[src/rtl/wishbone_timer.sv]
// rtl/wishbone_timer.sv - Wishbone classic timer: prescaled 32-bit counter, compare, match flag, irq
module wishbone_timer #(
   parameter int PRESCALE_W = 16
) (
   input  logic        clk_i,
   input  logic        rst_i,
   input  logic [31:0] wb_adr_i,
   input  logic [31:0] wb_dat_i,
   input  logic [3:0]  wb_sel_i,
   input  logic        wb_we_i,
   input  logic        wb_cyc_i,
   input  logic        wb_stb_i,
   output logic [31:0] wb_dat_o,
   output logic        wb_ack_o,
   output logic        irq_o
);

   localparam logic [2:0] REG_CTRL     = 3'd0;
   localparam logic [2:0] REG_PRESCALE = 3'd1;
   localparam logic [2:0] REG_COUNT    = 3'd2;
   localparam logic [2:0] REG_COMPARE  = 3'd3;
   localparam logic [2:0] REG_STATUS   = 3'd4;

   logic [2:0]            ctrl;
   logic [PRESCALE_W-1:0] prescale;
   logic [PRESCALE_W-1:0] pre_cnt;
   logic [31:0]           count;
   logic [31:0]           compare;
   logic                  match;
   logic                  tick;

   logic        accept;
   logic        wr_en;
   logic [2:0]  idx;
   logic [31:0] rdata;
   logic [31:0] ctrl_wr;
   logic [31:0] pre_wr;
   logic [31:0] count_wr;
   logic [31:0] compare_wr;
   logic [31:0] count_tick;
   logic        match_set;
   logic        pre_hit;
   logic        unused_bits;

   function automatic logic [31:0] merge_bytes(input logic [31:0] old_v,
                                               input logic [31:0] new_v,
                                               input logic [3:0]  sel);
      logic [31:0] res;
      for (int i = 0; i < 4; i++) begin
         res[8*i +: 8] = sel[i] ? new_v[8*i +: 8] : old_v[8*i +: 8];
      end
      return res;
   endfunction

   assign accept  = wb_cyc_i & wb_stb_i & ~wb_ack_o;
   assign wr_en   = accept & wb_we_i;
   assign idx     = wb_adr_i[4:2];
   assign pre_hit = (pre_cnt == prescale);
   assign irq_o   = match & ctrl[2];

   assign unused_bits = ^{wb_adr_i[31:5], wb_adr_i[1:0], ctrl_wr[31:3], pre_wr[31:PRESCALE_W]};

   always_comb begin
      ctrl_wr    = merge_bytes(32'(ctrl), wb_dat_i, wb_sel_i);
      pre_wr     = merge_bytes(32'(prescale), wb_dat_i, wb_sel_i);
      count_wr   = merge_bytes(count, wb_dat_i, wb_sel_i);
      compare_wr = merge_bytes(compare, wb_dat_i, wb_sel_i);
   end

   always_comb begin
      case (idx)
         REG_CTRL:     rdata = 32'(ctrl);
         REG_PRESCALE: rdata = 32'(prescale);
         REG_COUNT:    rdata = count;
         REG_COMPARE:  rdata = compare;
         REG_STATUS:   rdata = 32'(match);
         default:      rdata = 32'd0;
      endcase
   end

   // Tick-driven counter update; a bus write to COUNT later overrides it
   always_comb begin
      count_tick = count;
      match_set  = 1'b0;
      if (tick) begin
         if (count == compare) begin
            match_set  = 1'b1;
            count_tick = ctrl[1] ? 32'd0 : count + 32'd1;
         end else begin
            count_tick = count + 32'd1;
         end
      end
   end

   always_ff @(posedge clk_i) begin
      if (rst_i) begin
         wb_ack_o <= 1'b0;
         wb_dat_o <= 32'd0;
         ctrl     <= 3'd0;
         prescale <= '0;
         pre_cnt  <= '0;
         count    <= 32'd0;
         compare  <= 32'd0;
         match    <= 1'b0;
         tick     <= 1'b0;
      end else begin
         wb_ack_o <= accept;
         wb_dat_o <= accept ? rdata : 32'd0;

         // Registered tick gives first COUNT change P+2 edges after EN is written
         tick <= ctrl[0] & pre_hit;
         if ((wr_en && idx == REG_PRESCALE) || !ctrl[0] || pre_hit) begin
            pre_cnt <= '0;
         end else begin
            pre_cnt <= pre_cnt + PRESCALE_W'(1);
         end

         if (wr_en && idx == REG_CTRL)     ctrl     <= ctrl_wr[2:0];
         if (wr_en && idx == REG_PRESCALE) prescale <= pre_wr[PRESCALE_W-1:0];
         if (wr_en && idx == REG_COMPARE)  compare  <= compare_wr;
         count <= (wr_en && idx == REG_COUNT) ? count_wr : count_tick;

         if (match_set) begin
            match <= 1'b1;
         end else if (wr_en && idx == REG_STATUS && wb_sel_i[0] && wb_dat_i[0]) begin
            match <= 1'b0;
         end
      end
   end

endmodule

[config.mk]
export PLATFORM = asap7
export DESIGN_NAME = wishbone_timer
export DESIGN_NICKNAME = d
export VERILOG_FILES = /design/src/rtl/wishbone_timer.sv
export SDC_FILE = /design/constraint.sdc
export NUM_CORES = 1
export LEC_CHECK = 0
export BUFFER_PORTS_ARGS = -buffer_cell BUFx3_ASAP7_75t_R
export CAP_MARGIN = 20
export CORE_MARGIN = 1.2
export CORE_UTILIZATION = 45
export CORNER = TC
export DETAILED_ROUTE_END_ITERATION = 7
export GPL_TIMING_DRIVEN = 0
export PLACE_DENSITY = 0.66
export RECOVER_POWER = 50
export SLEW_MARGIN = 20
export SYNTH_ARGS = -nofsm -noshare
export SYNTH_HDL_FRONTEND = slang
export SYNTH_SLANG_ARGS = --single-unit
[constraint.sdc]
# times in ps, capacitances in fF
create_clock -name clk_i -period 780 [get_ports clk_i]
set_input_delay 0 -clock clk_i [delete_from_list [all_inputs] [get_ports clk_i]]
set_output_delay 0 -clock clk_i [all_outputs]
set_load 2 [all_outputs]
==> flow_summary.json, run 1 <==
{
  "status": "finished, final reports clean",
  "totalPowerFinal_w": 0.0004729,
  "wl_per_cell_um": 2.250,
  "worstSetupEndpoint": "count[30]",
  "drive_gt1_share_pct": 51.35,
  "cts_sinks": 134,
  "grt-ovfl-total": 0,
  "post-route-period-util_pct": 48.38,
  "grt_pass1_vias": 7931,
  "grtUsageTotal_pct": 10.04,
  "ys.flop_type": "DFFHQNx1",
  "syn_inst": 814,
  "dieHeight_um": 17.76,
  "p_leak_nw": 137.4,
  "die_area_sq_um": 315.6,
  "startpoint_type": "flop",
  "clk_latency_ps": 84,
  "cts-root-buf": "BUFx4",
  "slew_violations": 0,
  "vias": 8622,
  "io_pins": 107,
  "setup_viol": 0,
  "cts_tree": "built",
  "area_delta_synth_final_pct": 24.91,
  "skew_ps": 5.652,
  "hold_class": "in2reg",
  "peakVddDrop_mv": 1.307,
  "min_period_ps": 377.3,
  "syn_area_sq_um": 106.2,
  "route.detailed.drc": 0,
  "layout_common_cells": "BUFx2, DFFHQNx1, NAND2x1",
  "coreArea_sq_um": 231.1,
  "tightest_slew_ps": 104.5,
  "p_per_area_nw_per_um2": 3564,
  "die_w_um": 17.76,
  "hold_viol": 0,
  "mostFrequentLayoutCell": "BUFx2",
  "r2r-start": "count[1]",
  "clk_pin_slew_worst_paths_ps": 16,
  "critPathCaptureType": "flop",
  "grt_max_degree": 17,
  "htree_levels": 4,
  "max_freq_mhz": 2650,
  "n_fill_cell": 1250,
  "antenna_cells": 0,
  "synth_nets": 887,
  "ys_types": 31,
  "relSlewSlack_pct": 67.36,
  "nNetsFinal": 1138,
  "yosysWarnings": 1,
  "final_antenna_net_count": 0,
  "synth-seq-cells": 134,
  "dr.pass1.iters": 7,
  "crit_start": "count[1]",
  "cts_made_buffers": 17,
  "start_util_pct": 45.97,
  "num_rows": 56,
  "reg2reg_to": "count[30]",
  "drt-initial-drc-count": 242,
  "globalplace.congestion": 0.5725,
  "avgViaCountPerCell": 7.251,
  "portBuffers": 76,
  "maxCapViolations": 0,
  "clockBufferDepth": 2,
  "worstPathMaxFanout": 10,
  "final_util_pct": 57.43,
  "tns_ps": 0,
  "grt_first_pass_wirelength_um": 4064,
  "syn_avg_cell_area_sq_um": 0.1305,
  "totalWireLength_um": 2675,
  "cp.required_ps": 857,
  "hpwl_um": 1914,
  "regToRegSetupSlack_ps": 403,
  "async_flop_share_pct": 0,
  "yosysSeqAreaShare_pct": 36.78,
  "reg2reg_depth": 7,
  "rsz0062_at_grt": "false",
  "path_class": "reg2reg",
  "cp.arrival_ps": 454
}
[metrics by stage]
step / area [sq um] / setup slack, ps / cells / hold WS, ps
final: 132.7 / 402.7 / 1189 / 2.028
after CTS: 133.0 / 408.6 / 1186 / 0.09516
after global placement: 116.1 / 408.6 / 1002 / 27.63
after global routing: 132.7 / 396.3 / 1189 / 0.1019
after detailed placement: 116.1 / 408.7 / 1002 / 28.21
after floorplan: 106.2 / 433.4 / 814 / 10.41
[logic make-up after synthesis]
group / share of synthesized area [%]
AO/OA/AOI/OAI: 23.77
buffers and inverters: 7.535
XOR/XNOR: 8.606
flip-flops: 36.78
AND/OR/NAND/NOR: 23.30
[Yosys cell counts (2+ instances only)]
cell | n | area share, %
AND2x2 | 14 | 1.2
AND3x1 | 26 | 2.1
AND4x1 | 7 | 0.67
AO21x1 | 24 | 2.0
AO22x1 | 2 | 0.25
AO31x2 | 2 | 0.44
AO32x1 | 19 | 2.1
AOI21x1 | 14 | 1.5
AOI221x1 | 2 | 0.38
BUFx2 | 62 | 4.3
BUFx3 | 4 | 0.33
BUFx6f | 2 | 0.27
DFFHQNx1 | 134 | 37
INVx1 | 65 | 2.7
NAND2x1 | 106 | 8.7
NOR2x1 | 42 | 3.5
OA211x2 | 88 | 9.7
OA21x2 | 32 | 3.1
OA222x2 | 2 | 0.33
OA22x2 | 16 | 2.2
OAI21x1 | 14 | 1.5
OR2x2 | 11 | 0.91
OR3x1 | 29 | 2.4
OR4x1 | 26 | 2.5
OR5x1 | 10 | 1.1
XNOR2x2 | 2 | 0.30
XOR2x2 | 55 | 8.3
[timing repair]
| item | 4_1_cts | 5_1_grt |
|---|---|---|
| gates resized for setup | 0 | 0 |
| hold endpoints to repair | 92 | 3 |
| hold buffers | 153 | 3 |
| endpoints found under the setup margin | 0 | 0 |
| setup buffers | 0 | 0 |
[sequential cells by signal (all words and copies together), names as in the netlist, 3 cells and up]
name and cells:
compare 32, count 32, ctrl 3, pre_cnt 16, prescale 16, wb_dat_o 32
[per-layer routing]
layer | track usage, % | vias up | wire length, um
M7 | 0 | - | 0
M6 | 0 | 0 | 2
M5 | 2.594 | 3 | 67
M4 | 2.542 | 79 | 220
M3 | 19.66 | 503 | 1271
M2 | 24.17 | 4685 | 1113
M1 | - | 3352 | -
[power breakdown]
| part | internal (W) | total (W) | switching (W) |
|---|---|---|---|
| sequential | 0.000206 | 0.000207 | 0.00000111 |
| clock | 0.000143 | 0.000227 | 0.0000834 |
| combinational | 0.0000202 | 0.0000391 | 0.0000188 |
| total | 0.000370 | 0.000473 | 0.000103 |
[critical path, cell delays in order, from the launching register on]
cell      delay [ps]
DFFHQNx1          76
XOR2x2            42
OR4x1             34
OR5x1             51
OR4x1             52
BUFx3             35
AND2x2            39
OA211x2           38
[worst min path at each step]
stage,from,end,depth (start not counted),slack (ps)
3_5_place_dp,wb_dat_i[23],count[23],2,28
4_1_cts,wb_dat_i[22],compare[22],5,0.1
5_1_grt,wb_dat_i[11],prescale[11],5,0.1
2_1_floorplan,wb_dat_i[23],count[23],1,10
3_3_place_gp,wb_dat_i[23],count[23],2,28
6_report,wb_adr_i[4],wb_dat_o[0],6,2
[layout make-up]
class,instances,area (sq um),area share [%]
tap,112,3.266,2.461
inverter,65,2.843,2.143
clock buffer,28,5.424,4.087
timing repair buffer,232,17.53,13.21
multi-input combinational,547,59.15,44.58
buffer,68,5.161,3.890
sequential,134,39.07,29.45
clock inverter,3,0.2479,0.1868
Note: power is estimated with default switching activity, not from simulation.
==> run 2: changes to the inputs <==
- ABC_AREA: default -> 1
- PLACE_DENSITY: 0.66 -> 0.68
- clock period: 780 -> 328 ps (I/O delays scaled with it)
==> run 2 against run 1 <==
Net effect:
- synthesized area rose by 6.6%
- hold slack improved by 1.6 ps
- critical path depth rose by 3
- clock skew rose by 6.0 ps
- critical path type unchanged
- core utilization fell by 0.60 points
- count of clock-buffer cells in the layout fell by 4
- synthesized cell count rose by 8.6%
- sequential cell count did not move
- non-clock buffer count fell by 2
- clock power rose by 130%
- global-route usage fell by 1.1 points
- total power rose by 140%
==> flow_summary.json, run 2 <==
{
  "clk_pin_slew_worst_paths_ps": 15,
  "maxCapViolations": 0,
  "cp.arrival_ps": 383,
  "crit_chain": "XOR2x2, NOR2x1, NAND2x1, NOR2x1, NAND2x1, NOR2x1, AOI21x1, BUFx6f, NAND2x1, AOI21x1",
  "cpPeakStageDelay_ps": 73,
  "globalplace.congestion": 0.5728,
  "ys_types": 37,
  "area_delta_synth_final_pct": 24.31,
  "drt-initial-drc-count": 127,
  "ys.flop_type": "DFFHQNx1",
  "synth_most_common_cell": "DFFHQNx1",
  "num_rows": 58,
  "clk_latency_ps": 90,
  "regToRegSetupSlack_ps": 13,
  "rsz0062_at_grt": "false",
  "cts_sinks": 134,
  "post-route-period-util_pct": 96.12,
  "synth-seq-cells": 134,
  "synth_top_area_cell": "DFFHQNx1",
  "io_pins": 107,
  "r2r-start": "count[12]",
  "final_util_pct": 56.83,
  "synth_fa_ha_area_share_pct": 0,
  "final_antenna_net_count": 0,
  "syn_area_sq_um": 113.3,
  "coreArea_sq_um": 247.8,
  "hpwl_um": 1787,
  "dieHeight_um": 18.27,
  "route.detailed.drc": 0,
  "clockBufferDepth": 2,
  "vias": 8270,
  "synth_xor_area_share_pct": 10.46,
  "totalPowerFinal_w": 0.001123,
  "drive_gt1_share_pct": 44.79,
  "synth_nets": 957,
  "synth_comb_area_leader": "simple AND/OR/NAND/NOR gates",
  "htree_levels": 4,
  "yosysSeqAreaShare_pct": 34.50,
  "avgViaCountPerCell": 6.476,
  "setup_viol": 0,
  "slew_violations": 0,
  "die_area_sq_um": 333.6,
  "grtUsageTotal_pct": 8.961,
  "synth_compound_area_share_pct": 22.72,
  "cp.required_ps": 396,
  "synthSimpleGateAreaFrac_pct": 23.74,
  "wl_m4_um": 157,
  "synth_common_cells": "DFFHQNx1, NAND2x1, INVx1",
  "start_util_pct": 45.72,
  "grt_pass1_vias": 7761,
  "grt_first_pass_wirelength_um": 3865,
  "syn_inst": 884,
  "nNetsFinal": 1221,
  "skew_ps": 11.61,
  "wl_m3_um": 1235,
  "critPathCaptureType": "flop",
  "min_period_ps": 315.3,
  "final_cell_area_sq_um": 140.8,
  "hold_viol": 0,
  "cts-root-buf": "BUFx4",
  "mostFrequentLayoutCell": "BUFx2",
  "startpoint_type": "flop",
  "wl_per_cell_um": 1.908,
  "grt-ovfl-total": 0,
  "hold_class": "in2reg",
  "synth_top_area_share_pct": 34.50,
  "p_leak_nw": 143.7,
  "worstPathMaxFanout": 10,
  "holdPathEnd": "match",
  "max_freq_mhz": 3172,
  "async_flop_share_pct": 0,
  "totalWireLength_um": 2436,
  "status": "finished, final reports clean",
  "layout_common_cells": "BUFx2, DFFHQNx1, NAND2x1",
  "dr.pass1.iters": 4,
  "portBuffers": 76,
  "grt_max_degree": 17,
  "syn_avg_cell_area_sq_um": 0.1281,
  "antenna_cells": 0,
  "yosys-top-cells-area": "DFFHQNx1, NAND2x1, AOI21x1",
  "tns_ps": 0,
  "reg2reg_to": "count[22]",
  "peakVddDrop_mv": 3.753,
  "path_class": "reg2reg",
  "min_from": "wb_sel_i[0]",
  "top_regs": "compare (32), count (32), wb_dat_o (32)",
  "reg2reg_depth": 10,
  "cts_made_buffers": 17,
  "crit_path_top_delay_cell": "DFFHQNx1",
  "cts_tree": "built",
  "placed_area_sq_um": 123.3,
  "routedLengthm2_um": 982,
  "die_w_um": 18.27,
  "hold_depth": 6,
  "tightest_slew_ps": 83.93,
  "relSlewSlack_pct": 73.77,
  "yosysWarnings": 1,
  "p_per_area_nw_per_um2": 7978
}
[run 2: worst max path at each step]
stage / from / end / slack, ps / cells after the start
after floorplan: count[1] / count[27] / 32 / 10
after CTS: count[22] / count[12] / 8 / 10
after global placement: count[21] / count[12] / 7 / 10
after detailed placement: count[22] / count[12] / 7 / 10
final: count[12] / count[22] / 13 / 10
after global routing: count[30] / count[13] / 3 / 10
[run 2: cells by family (layout without fill, tap and decap cells)]
| kind of cell | after synthesis | after routing |
|---|---|---|
| XOR/XNOR | 72 | 72 |
| buffers and inverters | 159 | 436 |
| AND/OR/NAND/NOR | 293 | 293 |
| flip-flops | 134 | 134 |
| AO/OA/AOI/OAI | 226 | 226 |
[run 2: layout make-up]
cell class	count	area, sq um
repair buffers	245	18.50
fillers	1328	107.0
flip-flops and latches	134	39.10
plain buffers	53	4.986
multi-input cells	591	64.49
inverters	106	4.739
well taps	116	3.383
clock inverters	8	0.6561
clock buffers	24	4.957
[run 2: report_power, final]
group | internal, W | switching (W) | total, W
combinational | 0.0000499 | 0.0000483 | 0.0000983
clock | 0.000324 | 0.000208 | 0.000532
sequential | 0.000490 | 0.00000314 | 0.000493
[run 2: layer usage]
layer / share of wire, % / global-route usage, % / up-vias
M1: - / - / 3382
M2: 40 / 20.29 / 4462
M3: 51 / 18.83 / 364
M4: 6.4 / 2.023 / 62
M5: 2.5 / 2.175 / 0
M6: 0 / 0 / 0
M7: 0 / 0 / -
[run 2: repair_timing]
| item | in CTS | in global routing |
|---|---|---|
| hold endpoints to repair | 100 | 3 |
| endpoints found under the setup margin | 0 | 43 |
| hold buffers | 166 | 1 |
| setup buffers | 0 | 2 |
| resized for setup | 0 | 3 |
[run 2: critical path, delay by kind of cell, from the launching register on]
family	cells	cell delay, ps
AND/OR/NAND/NOR	6	90
flip-flops	1	73
AO/OA/AOI/OAI	2	46
XOR/XNOR	1	45
buffers and inverters	1	34
[run 2: through the flow]
stage	hold slack (ps)	setup slack [ps]	cells
after floorplan	5.110	32.08	884
after global placement	23.13	7.326	1076
after detailed placement	23.26	6.548	1076
after CTS	3.328	7.773	1274
after global routing	1.048	2.791	1277
final	3.595	12.74	1277
==> run 3: changes to the inputs <==
- ABC_CLOCK_PERIOD_IN_PS: default -> 328
- CTS_BUF_LIST: default -> BUFx4_ASAP7_75t_R BUFx8_ASAP7_75t_R BUFx16f_ASAP7_75t_R
==> run 3 against run 2 <==
Net effect:
- register-to-register slack got worse by 2 ps
- sequential cell count unchanged
- setup slack lost 1.7 ps
- global-route usage rose by 0.24 points
- largest power group unchanged
==> flow_summary.json, run 3 (same netlist as run 2, synthesis figures left out) <==
{
  "status": "finished, final reports clean",
  "vias": 8507,
  "hold_class": "in2reg",
  "grtUsageTotal_pct": 9.199,
  "cp.arrival_ps": 406,
  "hpwl_um": 1787,
  "grt-ovfl-total": 0,
  "io_pins": 107,
  "grt_max_degree": 17,
  "cts_made_buffers": 17,
  "worstPathMaxFanout": 10,
  "grt_first_pass_wirelength_um": 3987,
  "tns_ps": 0,
  "avgViaCountPerCell": 6.372,
  "cts-root-buf": "BUFx4",
  "route.detailed.drc": 0,
  "dr.pass1.iters": 4,
  "die_w_um": 18.27,
  "nNetsFinal": 1279,
  "skew_ps": 7.798,
  "start_util_pct": 45.72,
  "wl_m3_um": 1292,
  "max_freq_mhz": 3155,
  "globalplace.congestion": 0.5728,
  "antenna_cells": 0,
  "holdWs_ps": 1.379,
  "drt-initial-drc-count": 117,
  "die_area_sq_um": 333.6,
  "layout_common_cells": "BUFx2, DFFHQNx1, NAND2x1",
  "clk_latency_ps": 107,
  "cts_sinks": 134,
  "coreArea_sq_um": 247.8,
  "num_rows": 58,
  "cts_tree": "built",
  "slew_violations": 0,
  "clockBufferDepth": 2,
  "top_regs": "compare (32), count (32), wb_dat_o (32)",
  "tightest_slew_ps": 106.1,
  "relSlewSlack_pct": 66.84,
  "grt_pass1_vias": 8097,
  "area_delta_synth_final_pct": 29.40,
  "routedLengthm2_um": 973,
  "totalWireLength_um": 2502,
  "maxCapViolations": 0,
  "drive_gt1_share_pct": 47.58,
  "peakVddDrop_mv": 4.848,
  "clk_pin_slew_worst_paths_ps": 14,
  "startpoint_type": "flop",
  "hold_viol": 0,
  "cp.required_ps": 417,
  "post-route-period-util_pct": 96.62,
  "wl_per_cell_um": 1.874,
  "path_class": "reg2reg",
  "htree_levels": 4,
  "final_antenna_net_count": 0,
  "p_per_area_nw_per_um2": 8622,
  "dieHeight_um": 18.27,
  "p_leak_nw": 150.5,
  "min_period_ps": 316.9,
  "rsz0062_at_grt": "false",
  "mostFrequentLayoutCell": "BUFx2",
  "portBuffers": 76,
  "setup_viol": 0,
  "critPathCaptureType": "flop",
  "wl_m4_um": 176
}
run 3: cell count changes in the layout (fill, tap and decap cells not counted), sizes merged:
| cell | change |
|---|---|
| BUF | +56 |
| INV | +2 |
run 3: power by group:
| part | switching, W | leakage, nW | internal [W] |
|---|---|---|---|
| registers | 0.00000313 | 29.5 | 0.000491 |
| logic | 0.0000514 | 110 | 0.0000588 |
| clock network | 0.000235 | 10.8 | 0.000424 |
run 3: what timing repair did:
action	4_1_cts	5_1_grt
hold buffers	222	0
hold endpoints to repair	129	0
setup buffers	0	5
resized for setup	0	5
endpoints found under the setup margin	0	38
run 3: routing by layer:
| metal | global-route usage (%) | up-vias | part of all wire [%] |
|---|---|---|---|
| M1 | - | 3501 | - |
| M2 | 20.39 | 4561 | 39 |
| M3 | 19.76 | 384 | 52 |
| M4 | 2.068 | 61 | 7.0 |
| M5 | 2.152 | 0 | 2.4 |
| M6 | 0 | 0 | 0 |
| M7 | 0 | - | 0 |
run 3: final timing paths:
check	from	endpoint	slack, ps	depth (start not counted)
worst max-delay path	count[21]	count[12]	11	10
worst min-delay path	wb_dat_i[22]	count[22]	1	8
worst max register to register	count[21]	count[12]	11	10
worst min register to register	pre_cnt[1]	pre_cnt[1]	73	2
run 3: layout make-up:
| type | instances | area [sq um] |
|---|---|---|
| inverter | 106 | 4.739 |
| clock inverter | 10 | 0.7727 |
| sequential | 134 | 39.13 |
| multi-input combinational | 591 | 64.49 |
| buffer | 53 | 4.986 |
| timing repair buffer | 303 | 22.74 |
| tap | 116 | 3.383 |
| clock buffer | 22 | 6.328 |
| fill | 1295 | 101.2 |
run 3: critical path: stages, from the launching register on:
cell      delay (ps)
DFFHQNx2          73
XOR2x2            42
NOR2x1            12
NAND2x1           17
NOR2x1            15
NAND2x1           20
NOR2x1            20
AOI21x1           34
BUFx6f            34
NAND2x1           14
AOI21x1           13
run 3: through the flow:
| stage | power, W | instance area [sq um] | util (%) | std cells | setup WS [ps] |
|---|---|---|---|---|---|
| 2_1_floorplan | 0.0005512 | 113.3 | - | 884 | 32.08 |
| 3_3_place_gp | 0.0005771 | 123.3 | 49.76 | 1076 | 7.326 |
| 5_1_grt | 0.001290 | 146.6 | 59.16 | 1335 | 1.233 |
| 3_5_place_dp | 0.0005770 | 123.3 | 49.76 | 1076 | 6.548 |
| 4_1_cts | 0.001266 | 146.6 | 59.16 | 1330 | 0.6203 |
| 6_report | 0.001264 | 146.6 | 59.16 | 1335 | 11.07 |
